### src/rtl/icache_refill_ctrl_pkg.sv
// icache_refill_ctrl_pkg: FSM encoding, AXI burst constants and line geometry
// shared by the I-cache refill controller and its line buffer.
package icache_refill_ctrl_pkg;
   localparam int LINE_WORDS = 16;
   localparam int OFFSET_W = $clog2(LINE_WORDS) + 2;
   localparam logic [1:0] AXI_BURST_INCR = 2'b01;
   localparam logic [2:0] AXI_SIZE_4B = 3'b010;
   typedef enum logic [1:0] {ST_IDLE, ST_AR, ST_R, ST_DONE} state_e;
   function automatic logic [31:0] line_align(input logic [31:0] addr, input int offset_w);
      return addr & ~((32'd1 << offset_w) - 32'd1);
   endfunction
endpackage

### src/rtl/icache_refill_ctrl_if.sv
// icache_refill_ctrl_if: AXI read address and read data channels between the
// refill controller (master) and the core read arbiter (slave).
interface icache_refill_ctrl_if;
   logic        arvalid;
   logic        arready;
   logic [31:0] araddr;
   logic [7:0]  arlen;
   logic [2:0]  arsize;
   logic [1:0]  arburst;
   logic [3:0]  arid;
   logic        rvalid;
   logic        rready;
   logic [31:0] rdata;
   logic [1:0]  rresp;
   logic        rlast;
   modport master (
      output arvalid, araddr, arlen, arsize, arburst, arid, rready,
      input  arready, rvalid, rdata, rresp, rlast
   );
   modport slave (
      input  arvalid, araddr, arlen, arsize, arburst, arid, rready,
      output arready, rvalid, rdata, rresp, rlast
   );
endinterface

### src/rtl/icache_line_buf.sv
// icache_line_buf: WORDS x 32 line buffer with one indexed write port and a
// flat read bus; contents are intentionally not reset.
module icache_line_buf #(
   parameter int WORDS = 16
) (
   input  logic                       clk,
   input  logic                       we,
   input  logic [$clog2(WORDS)-1:0]   idx,
   input  logic [31:0]                wdata,
   output logic [32*WORDS-1:0]        rd_line
);
   logic [WORDS-1:0][31:0] mem_q, mem_d;
   always_ff @(posedge clk) begin
      mem_q <= mem_d;
   end
   always_comb begin
      mem_d = mem_q;
      if (we) mem_d[idx] = wdata;
   end
   assign rd_line = mem_q;
endmodule

### src/rtl/icache_refill_ctrl.sv
// icache_refill_ctrl: issues one AXI INCR read burst per refill request and
// assembles the returned beats into a line for the I-cache main FSM.
module icache_refill_ctrl #(
   parameter int         LINE_WORDS = icache_refill_ctrl_pkg::LINE_WORDS,
   parameter logic [3:0] AXI_ID     = 4'd0
) (
   input  logic                     clk,
   input  logic                     rstn,
   input  logic                     r_req,
   input  logic [7:0]               r_length,
   input  logic [31:0]              r_addr,
   input  logic                     uncache,
   input  logic                     r_data_ready,
   output logic                     r_rdy_AXI,
   output logic                     fill_finish,
   output logic [32*LINE_WORDS-1:0] line_data,
   output logic                     bus_err,
   icache_refill_ctrl_if.master     axi
);
   import icache_refill_ctrl_pkg::*;
   localparam int IDX_W = $clog2(LINE_WORDS);
   localparam int OFS_W = IDX_W + 2;
   state_e           state_q, state_d;
   logic [31:0]      araddr_q, araddr_d;
   logic [7:0]       arlen_q, arlen_d;
   logic [IDX_W-1:0] cnt_q, cnt_d;
   logic             bus_err_q, bus_err_d;
   logic             beat;
   always_ff @(posedge clk) begin
      if (!rstn) begin
         state_q   <= ST_IDLE;
         araddr_q  <= '0;
         arlen_q   <= '0;
         cnt_q     <= '0;
         bus_err_q <= 1'b0;
      end else begin
         state_q   <= state_d;
         araddr_q  <= araddr_d;
         arlen_q   <= arlen_d;
         cnt_q     <= cnt_d;
         bus_err_q <= bus_err_d;
      end
   end
   // Beat counter wraps naturally at LINE_WORDS, so over-long bursts overwrite from word 0.
   always_comb begin
      state_d   = state_q;
      araddr_d  = araddr_q;
      arlen_d   = arlen_q;
      cnt_d     = cnt_q;
      bus_err_d = bus_err_q;
      case (state_q)
         ST_IDLE: if (r_req) begin
            state_d   = ST_AR;
            araddr_d  = uncache ? r_addr : line_align(r_addr, OFS_W);
            arlen_d   = r_length;
            cnt_d     = '0;
            bus_err_d = 1'b0;
         end
         ST_AR: if (axi.arready) state_d = ST_R;
         ST_R: if (axi.rvalid) begin
            cnt_d     = cnt_q + 1'b1;
            bus_err_d = bus_err_q | (axi.rresp != 2'b00);
            if (axi.rlast) state_d = ST_DONE;
         end
         default: if (r_data_ready) state_d = ST_IDLE;
      endcase
   end
   always_comb begin
      axi.arvalid = state_q == ST_AR;
      axi.rready  = state_q == ST_R;
      r_rdy_AXI   = (state_q == ST_AR) & axi.arready;
      fill_finish = (state_q == ST_DONE) & r_data_ready;
      beat        = (state_q == ST_R) & axi.rvalid;
   end
   assign axi.araddr  = araddr_q;
   assign axi.arlen   = arlen_q;
   assign axi.arsize  = AXI_SIZE_4B;
   assign axi.arburst = AXI_BURST_INCR;
   assign axi.arid    = AXI_ID;
   assign bus_err     = bus_err_q;
   icache_line_buf #(.WORDS(LINE_WORDS)) u_line_buf (
      .clk     (clk),
      .we      (beat),
      .idx     (cnt_q),
      .wdata   (axi.rdata),
      .rd_line (line_data)
   );
endmodule

### src/flat_wrapper.sv
// flat-port wrapper written by rule: the top's interface ports become plain ports
module icache_refill_ctrl_flat import icache_refill_ctrl_pkg::*;
#(
   parameter int         LINE_WORDS = icache_refill_ctrl_pkg::LINE_WORDS,
   parameter logic [3:0] AXI_ID     = 4'd0
)
  (clk, rstn, r_req, r_length, r_addr, uncache, r_data_ready, r_rdy_AXI, fill_finish, line_data, bus_err, axi_arvalid, axi_araddr, axi_arlen, axi_arsize, axi_arburst, axi_arid, axi_rready, axi_arready, axi_rvalid, axi_rdata, axi_rresp, axi_rlast);
  icache_refill_ctrl_if axi_i ();
  input  logic clk;
  input  logic rstn;
  input  logic r_req;
  input  logic [7:0] r_length;
  input  logic [31:0] r_addr;
  input  logic uncache;
  input  logic r_data_ready;
  output logic r_rdy_AXI;
  output logic fill_finish;
  output logic [32*LINE_WORDS-1:0] line_data;
  output logic bus_err;
  output wire logic [$bits(axi_i.arvalid)-1:0] axi_arvalid;
  output wire logic [$bits(axi_i.araddr)-1:0] axi_araddr;
  output wire logic [$bits(axi_i.arlen)-1:0] axi_arlen;
  output wire logic [$bits(axi_i.arsize)-1:0] axi_arsize;
  output wire logic [$bits(axi_i.arburst)-1:0] axi_arburst;
  output wire logic [$bits(axi_i.arid)-1:0] axi_arid;
  output wire logic [$bits(axi_i.rready)-1:0] axi_rready;
  input wire logic [$bits(axi_i.arready)-1:0] axi_arready;
  input wire logic [$bits(axi_i.rvalid)-1:0] axi_rvalid;
  input wire logic [$bits(axi_i.rdata)-1:0] axi_rdata;
  input wire logic [$bits(axi_i.rresp)-1:0] axi_rresp;
  input wire logic [$bits(axi_i.rlast)-1:0] axi_rlast;
  assign axi_arvalid = axi_i.arvalid;
  assign axi_araddr = axi_i.araddr;
  assign axi_arlen = axi_i.arlen;
  assign axi_arsize = axi_i.arsize;
  assign axi_arburst = axi_i.arburst;
  assign axi_arid = axi_i.arid;
  assign axi_rready = axi_i.rready;
  assign axi_i.arready = axi_arready;
  assign axi_i.rvalid = axi_rvalid;
  assign axi_i.rdata = axi_rdata;
  assign axi_i.rresp = axi_rresp;
  assign axi_i.rlast = axi_rlast;
  icache_refill_ctrl #(.LINE_WORDS(LINE_WORDS), .AXI_ID(AXI_ID)) u_core (.clk(clk), .rstn(rstn), .r_req(r_req), .r_length(r_length), .r_addr(r_addr), .uncache(uncache), .r_data_ready(r_data_ready), .r_rdy_AXI(r_rdy_AXI), .fill_finish(fill_finish), .line_data(line_data), .bus_err(bus_err), .axi(axi_i));
endmodule
### config.mk
export PLATFORM = ihp-sg13g2
export DESIGN_NAME = icache_refill_ctrl_flat
export DESIGN_NICKNAME = d
export VERILOG_FILES = /design/src/rtl/icache_refill_ctrl_pkg.sv /design/src/rtl/icache_refill_ctrl_if.sv /design/src/rtl/icache_line_buf.sv /design/src/rtl/icache_refill_ctrl.sv /design/src/flat_wrapper.sv
export SDC_FILE = /design/constraint.sdc
export NUM_CORES = 1
export LEC_CHECK = 0
export ABC_AREA = 0
export ABC_CLOCK_PERIOD_IN_PS = 2200
export BUFFER_PORTS_ARGS = -buffer_cell sg13g2_buf_2
export CAP_MARGIN = 20
export CORE_UTILIZATION = 50
export CTS_CLUSTER_DIAMETER = 200
export DETAILED_ROUTE_END_ITERATION = 10
export GPL_TIMING_DRIVEN = 0
export PLACE_DENSITY = 0.79
export SYNTH_ARGS = -nofsm -noshare
export SYNTH_HDL_FRONTEND = slang
export SYNTH_SLANG_ARGS = --single-unit
### constraint.sdc
create_clock -name clk -period 2.2 [get_ports clk]
set_clock_uncertainty 0.1 [all_clocks]
set_input_delay 0.22 -clock clk [delete_from_list [all_inputs] [get_ports clk]]
set_output_delay 0.22 -clock clk [all_outputs]
set_load 0.02 [all_outputs]
Yosys cells after proc, flatten, opt, wreduce, memory -nomap -nowiden
Cells that the tools add are included. Widths: inputs -> output; s select.

Register bits: 559. Output and inout bits: 566. Logic and storage cells: 59.

Add/sub/neg operators: 1. $lt $le $gt $ge: 2. Equality and inequality tests: 7. Muxes and demuxes: 16. Bitwise gates (word level): 4. Reductions and logical operators: 8.

Operators by type and width (number): $bwmux 512 (1); $demux 32 s4 (1); $mux 32 (1); $mux 2 (5); $mux 4 (2); $pmux 4 s2 (1); $mux 6 (1); $ne 2x1->1 const B (3); $pmux 2 s3 (1); $lt 4x5->1 const B (1); $reduce_and 5->1 (1); $add 4x1->4 const B (1); $eq 2x2->1 const B (2); $ge 4x1->1 const B (1); $reduce_bool 2->1 (2); $reduce_bool 4->1 (1); $and 1x1->1 (3); $reduce_and 3->1 (1); $eq 2x1->1 const B (1); $logic_not 2->1 (1); $mux 1 (2); $ne 2x2->1 const B (1); $pmux 1 s2 (1); $reduce_and 2->1 (1); other kinds (2) (2).

Depth between registers and ports, before layout
Gate-level depths: netlist (run 1).

Depth in word-level cells: 5. Mapped depth: 6. Mapped depth without buffers: 3.

Cells and area by module
Synthesis (run 1) repeated with hierarchy kept, for this count alone.

Cell total of the unflattened synthesis: 1409. Area total of the unflattened synthesis: 40261.5 µm².

By module, submodules not included: icache_line_buf (times used 1, cells an instance 1166, area each 36030.4 µm², seq. area each 25082.3 µm²); icache_refill_ctrl (times used 1, cells an instance 243, area each 4231.2 µm², seq. area each 2302.5 µm²).

Worst setup path after synthesis (run 1)
No wires, ideal clock.

Path type: input -> register. Start point: in axi_rvalid. End point: reg u_core.u_line_buf.mem_q (netlist bit u_core.u_line_buf.rd_line[289]). Library setup time: 0.122 ns. Arrival: 1.097 ns. Path slack: 0.880 ns. Stages: 6. Path buffers: 3. Cells stage by stage: buf_4 > nand2b_2 > buf_8 > nor4_2 > buf_8 > mux2_1.

Cells in the longest elaborated chain, start to end: 1.

Ends and longest elaborated chain: start: declaration (RTL line flat_wrapper.sv:28) `input wire logic [$bits(axi_i.rvalid)-1:0] axi_rvalid;`; $and 1x1->1 (RTL line icache_refill_ctrl.sv:73) `beat = (state_q == ST_R) & axi.rvalid;`; end signal: assignment (RTL line icache_line_buf.sv:14) `mem_q <= mem_d;`; end: declaration (RTL line icache_line_buf.sv:12) `logic [WORDS-1:0][31:0] mem_q, mem_d;`.

Every way passes these cells. A chain may end at the register's enable or synchronous reset.

Worst setup path in the final report (run 1)
Start point: reg u_core.cnt_q[0]. End point: reg u_core.u_line_buf.mem_q (netlist bit u_core.u_line_buf.rd_line[125]).

Cells in the longest elaborated chain, start to end: 5. Elaborated cells between the ends (all ways): 6. Classes of those cells: order compare (2); mux (3); reduce/logical (1).

Ends and longest elaborated chain: start: declaration (RTL line icache_refill_ctrl.sv:26) `logic [IDX_W-1:0] cnt_q, cnt_d;`; start signal: assignment (RTL line icache_refill_ctrl.sv:40) `cnt_q <= cnt_d;`; $lt 4x5->1 (implied by the code) / $ge 4x1->1 (equally long branches) (RTL line icache_line_buf.sv:18) `if (we) mem_d[idx] = wdata;`; $logic_and 1x1->1 (implied by the code) (RTL line icache_line_buf.sv:18); $mux 32 (implied by the code) (RTL line icache_line_buf.sv:18); $demux 32 s4 * (RTL line icache_line_buf.sv:18); $bwmux 512 * (RTL line icache_line_buf.sv:18).

Every way passes the cells marked *; elsewhere a longest branch is shown, timed or not.

==> run metrics, run 1 <==
1st-pass router iterations 4; FP Rows 74; fin crit period 2.12 ns; Layout area overhead 38.3%; DR WL/cell 37.9 um; TritonCTS buffer count 87; most frequent cells in the layout buf_2, tiehi, dfrbpq_1; routed wl Metal4 3.61 mm; Die Y 320 um; setup ws final 0.0811 ns; sequential-to-total area share from yosys stat between 60% and 70%; crit path DAT 2.22 ns; setup violators final 0; n_taps 0; DR vias 15,700; Clk pin slew, worst setup/hold paths 0.02 ns; vias in the first global route 16,600; I/O pin count 648; DRC 0; later-pin clock latency in the skew report 0.32 ns; Ant. Diodes 0; max-fanout violation count 1; number of port buffers 603; fin. max-slew vios 0; synth top area cells dfrbpq_1, mux2_1, buf_8, buf_1, a21oi_1; Post-Syn Area ~40,000 sq um; final hold viol count 0; Metal2 WL 55.1 mm; Seq cells post-synth 559; initial antenna violation count 0; post-layout util approximately 70%; Crit. End Element flip-flop; final net count about 3,000; All-Layer GR Usage a little over an eighth; global-route wire length before repair roughly 150 mm; CTS tree built; share of the synthesized area in the top cell type 67.5%; failing checks max-fanout violations; DRT Wirelength 108 mm; layout cell share with drive strength beyond 1 between 20 and 30%; ys flop type dfrbpq_1; clk root buf buf_16; clock sink count 559; initial drt markers 1,042; Power Density 457 nW/um^2; die width about 320 um; WS Path Type flip-flop to flip-flop; Leakage 1950 nW; Placer Congestion 0.621; commonest non-fill, non-tap cell in the layout buf_2; CP startpoint kind flip-flop; pre-CTS setup slack -0.0510 ns; Req. time, crit path approximately 2.3 ns; area leader, netlist dfrbpq_1; Max clock buf depth 3; Post-DRT Antenna Nets 0; peak supply drop just over 6000 uV; WHS 0.0682 ns; DR vias/cell 5.50; CORE AREA 79,500 sq um; distinct cell type count of the synthesized netlist 27; Ys Warns 1; Crit Path Max Fanout 8; HP Class primary input to flip-flop; Overflow after GRT 0; Mapped Cells 1,425; Fmax 472 MHz; post-CTS sizing 0; largest net degree at the start of global routing 17; status finished, violations left; Die Footprint 102,000 sq um; starting density of the core between 50% and 60%; worst-margin pin slew ~0.76 ns; CTS H-Tree Depth 4; Max-slew headroom between 60% and 70%; Synth Area per Inst about 28 sq um; Tcrit/Tclk final 96.3%; detailed placement HPWL about 85 mm; Metal3 wire length approximately 50 mm; unrepaired setup endpoints after global routing false; Max Cap Viol 0
final timing paths:
kind	slack [ns]	depth (start not counted)	start	end
setup reg to reg	0.08	7	u_core.cnt_q[0]$_SDFFE_PN0P_	u_core.u_line_buf.rd_line[125]$_DFFE_PP_
hold / removal	0.07	3	r_data_ready	u_core.state_q[0]$_SDFFE_PN0P_
setup / recovery	0.08	7	u_core.cnt_q[0]$_SDFFE_PN0P_	u_core.u_line_buf.rd_line[125]$_DFFE_PP_
hold reg to reg	0.21	2	u_core.axi.arlen[2]$_SDFFE_PN0P_	u_core.axi.arlen[2]$_SDFFE_PN0P_
power breakdown:
part / switching, mW / total [mW] / internal (mW)
Combinational: 0.988 / 1.60 / 0.612
Sequential: 0.192 / 14.5 / 14.4
Clock: 3.09 / 9.49 / 6.40
Total: 4.27 / 25.6 / 21.4
cell families (layout without fill, tap and decap cells):
family,Yosys count,in the layout,share of synthesized area [%]
AOI/OAI and AO/OA,92,92,2.09
buffers and inverters,164,1020,4.77
DFF,559,559,67.5
muxes,517,517,23.1
other,2,568,0.0358
and+or+nand+nor,91,91,2.48
cells in the mapped netlist (6+ instances only):
master    instances
buf_8            43
nand2_1           6
nand3_1          37
buf_1           100
mux2_1          517
nor3_2            8
dfrbpq_1        559
o21ai_1          43
buf_2            12
nor4_2            8
a21oi_1          45
nand4_1           7
critical path: stages, from the launching register on:
cell and delay (ns):
dfrbpq_1 0.18, buf_8 0.07, buf_1 0.18, nand2_2 0.15, nor4_2 0.61, buf_8 0.23
buf_1 0.25, mux2_1 0.22
layout make-up:
class / instances / area (sq um)
Clock inverter: 1 / 5.44
Sequential cell: 559 / 27400
Inverter: 5 / 27.2
Buffer: 159 / 1910
Timing Repair Buffer: 758 / 7030
Clock buffer: 97 / 4400
Tie cell: 568 / 4120
Multi-Input combinational cell: 700 / 11200
Fill cell: 3237 / 23400
state kept, by name, summed over array words and instances, names as in the netlist:
name                       cells
u_core.state_q                 2
u_core.u_line_buf.rd_line    512
u_core.axi.araddr             32
u_core.bus_err                 1
u_core.cnt_q                   4
u_core.axi.arlen               8
stage by stage:
| stage | std cells | total power [mW] | area [sq um] | setup TNS [ns] |
|---|---|---|---|---|
| final | 2847 | 25.6 | 56100 | 0 |
| after global routing | 2847 | 26.1 | 56100 | 0 |
| after CTS | 2843 | 25.6 | 56000 | 0 |
| after detailed placement | 2700 | 16.2 | 50900 | -1.04 |
| after global placement | 2594 | 16.1 | 50100 | 0 |
| after floorplan | 1991 | 15.4 | 44700 | 0 |
timing repair:
item                                    CTS  global route
hold buffers                             43             0
endpoints found under the setup margin   20            15
endpoints found under the hold margin    42             0
pin swaps                                 1             2
setup buffers                             2             4
per-layer routing:
metal | up-vias | GRT usage [%] | part of all wire, %
Metal5 | - | 0.111 | 0.30
Metal4 | 18 | 0.345 | 3.3
Metal3 | 500 | 21.9 | 45
Metal2 | 7414 | 32.2 | 51
Metal1 | 7718 | - | -
Power figures use the tool's default switching activity.
==> inputs of run 2 (changes only) <==
- CELL_PAD_IN_SITES_DETAIL_PLACEMENT: not set -> 1
- CELL_PAD_IN_SITES_GLOBAL_PLACEMENT: not set -> 1
- CORE_UTILIZATION: 50 -> 48
- PLACE_DENSITY: 0.79 -> 0.89
- SYNTH_HIERARCHICAL: not set -> 1
==> run metrics, run 2 <==
status finished, violations left; failing checks max-fanout violations; compound-gate portion of the synthesized area 2.05%; share of the synthesized area in the top cell type 68.0%; WS Path Type flip-flop to flip-flop; Max Cap Viol 0; Post-Layout Cell Count 2,857; All-Layer GR Usage 15.4%; Die Y 325 um; DR WL/cell 44.8 um; CP startpoint kind flip-flop; Tcrit/Tclk final 94.8%; Seq cells post-synth 559; Leakage between 1500 and 2000 nW; Ant. Diodes 0; global-route wire length before repair 177 mm; starting density of the core 48.5%; CTS H-Tree Depth 4; commonest non-fill, non-tap cell in the layout buf_2; largest net degree at the start of global routing 17; CORE AREA 83,000 sq um; setup violators final 0; routed wl Metal4 5.08 mm; Overall Power 25.4 mW; Clk pin slew, worst setup/hold paths 0.03 ns; reg-to-reg critical path endpoint u_core/u_line_buf/rd_line[40]$_DFFE_PP_; vias in the first global route 17,500; sequential-to-total area share from yosys stat 68.0%; fin crit period roughly 2.1 ns; Die Footprint 105,000 sq um; Max clock buf depth 3; Mapped Cells 1,409; Max-slew headroom roughly nine tenths; Synth Area per Inst 28.6 sq um; distinct cell type count of the synthesized netlist 31; peak supply drop 7600 uV; TritonCTS buffer count 87; HP Class primary input to flip-flop; final hold viol count 0; most frequent cells in the layout buf_2, tiehi, dfrbpq_1; XOR/XNOR Fraction of Synth Area 0%; Critical Path Sink u_core/u_line_buf/rd_line[40]$_DFFE_PP_; Simple-Gate Fraction of Synth Area 2.20%; number of port buffers 606; 1st-pass router iterations 5; detailed placement HPWL between 90 and 100 mm; Overflow after GRT 0; routing usage on Metal2 40.8%; area leader, netlist dfrbpq_1; main combinational cell family by area after synthesis multiplexers; Post-DRT Antenna Nets 0; worst-margin pin slew 0.287 ns; pre-CTS setup slack -0.268 ns; die width 325 um; later-pin clock latency in the skew report 0.33 ns; Placer Congestion 0.617; max-fanout violation count 1; global-route Metal4 utilization 0.783%; Crit Path Max Fanout 8; initial antenna violation count 0; Req. time, crit path between 2 and 2.5 ns; fin. max-slew vios 0; ys flop type dfrbpq_1; n_taps 0; setup ws final 0.115 ns; Worst Setup SP u_core/state_q[1]$_SDFFE_PN0P_; Crit. End Element flip-flop; Synth top cells by count dfrbpq_1, mux2_1, buf_1; placed cell count 2,684; GR Util Metal3 22.0%; mux cell area share after synthesis roughly 23%; crit path DAT 2.19 ns; synth top area cells dfrbpq_1, mux2_1, buf_8, buf_1, a21oi_1; Layout area overhead 39.8%; DRC 0; CTS tree built; Post-Syn Area 40,300 sq um; Metal3 wire length 51.4 mm; RR Startpoint u_core/state_q[1]$_SDFFE_PN0P_; flop2flop setup slack roughly 0.12 ns; top-count cell post-synth dfrbpq_1; DRT Wirelength 128 mm; initial drt markers 1,111; clock sink count 559; Ys Warns 5; DR vias 16,700; I/O pin count roughly 650; layout cell share with drive strength beyond 1 a little under a third; clk root buf buf_16; GRT busiest layer Metal2; DR vias/cell between 5 and 6; Metal2 WL 71.5 mm; Power Density 452 nW/um^2; Fmax 480 MHz; FP Rows between 70 and 80; Reg2Reg Depth 11; Setup TNS 0 ns; max reg flops slightly above 500; final net count 2,930
## run 2: cells by family (layout without fill, tap and decap cells)
group / Yosys count / in the layout
other: 3 / 568
muxes: 515 / 515
DFF: 559 / 559
buffers and inverters: 158 / 1041
AOI/OAI and AO/OA: 90 / 90
and+or+nand+nor: 84 / 84
## run 2: how the worst min path moves through the flow
stage	end	start	slack, ns	cells past startpoint
after floorplan	u_core/cnt_q[1]$_SDFFE_PN0P_	rstn	0.22	2
after global placement	u_core/axi.araddr[1]$_SDFFE_PN0P_	u_core/axi.araddr[1]$_SDFFE_PN0P_	0.19	2
after detailed placement	u_core/axi.arlen[4]$_SDFFE_PN0P_	u_core/axi.arlen[4]$_SDFFE_PN0P_	0.20	2
after CTS	u_core/axi.araddr[5]$_SDFFE_PN0P_	uncache	0.004	3
after global routing	u_core/bus_err$_SDFFE_PN0P_	rstn	0.007	3
final	u_core/bus_err$_SDFFE_PN0P_	rstn	0.04	3
## run 2: metal layers
| layer | vias to the layer above | share of wire (%) |
|---|---|---|
| Metal5 | - | 0.094 |
| Metal4 | 18 | 4.0 |
| Metal3 | 563 | 40 |
| Metal2 | 8426 | 56 |
| Metal1 | 7712 | - |
## run 2: area by class of cell
| type | count | area (sq um) |
|---|---|---|
| sequential | 559 | 27400 |
| fill | 4557 | 26700 |
| multi-input combinational | 689 | 11100 |
| timing repair buffer | 785 | 7500 |
| clock buffer | 97 | 4400 |
| tie | 568 | 4120 |
| buffer | 151 | 1760 |
| inverter | 7 | 38.1 |
| clock inverter | 1 | 5.44 |
## run 2: where the power goes
group / switching [mW] / internal (mW) / total (mW)
sequential: 0.159 / 14.2 / 14.4
clock: 3.27 / 6.40 / 9.67
combinational: 0.867 / 0.487 / 1.35
total: 4.30 / 21.1 / 25.4
## run 2: timing repair
item / CTS / global route
gates resized for setup: 16 / 28
endpoints found under the setup margin: 301 / 349
setup buffers: 16 / 17
hold buffers: 42 / 0
endpoints found under the hold margin: 40 / 0
pin swaps: 9 / 7
## run 2: per-stage QoR
stage          hold WS (ns)  instance area, sq um  util (%)
2_1_floorplan         0.222                 44400         -
3_3_place_gp          0.193                 49900      60.1
3_5_place_dp          0.204                 50600      61.0
4_1_cts             0.00445                 56000      67.4
5_1_grt             0.00683                 56300      67.8
6_report             0.0390                 56300      67.8
## run 2: worst max-delay path, stage by stage, from the launching register on
cell,delay (ns)
dfrbpq_1,0.21
buf_16,0.09
buf_1,0.18
nand3b_1,0.20
inv_1,0.16
nand3b_1,0.12
buf_4,0.11
nor3_2,0.12
buf_8,0.12
buf_8,0.08
buf_1,0.24
mux2_1,0.22
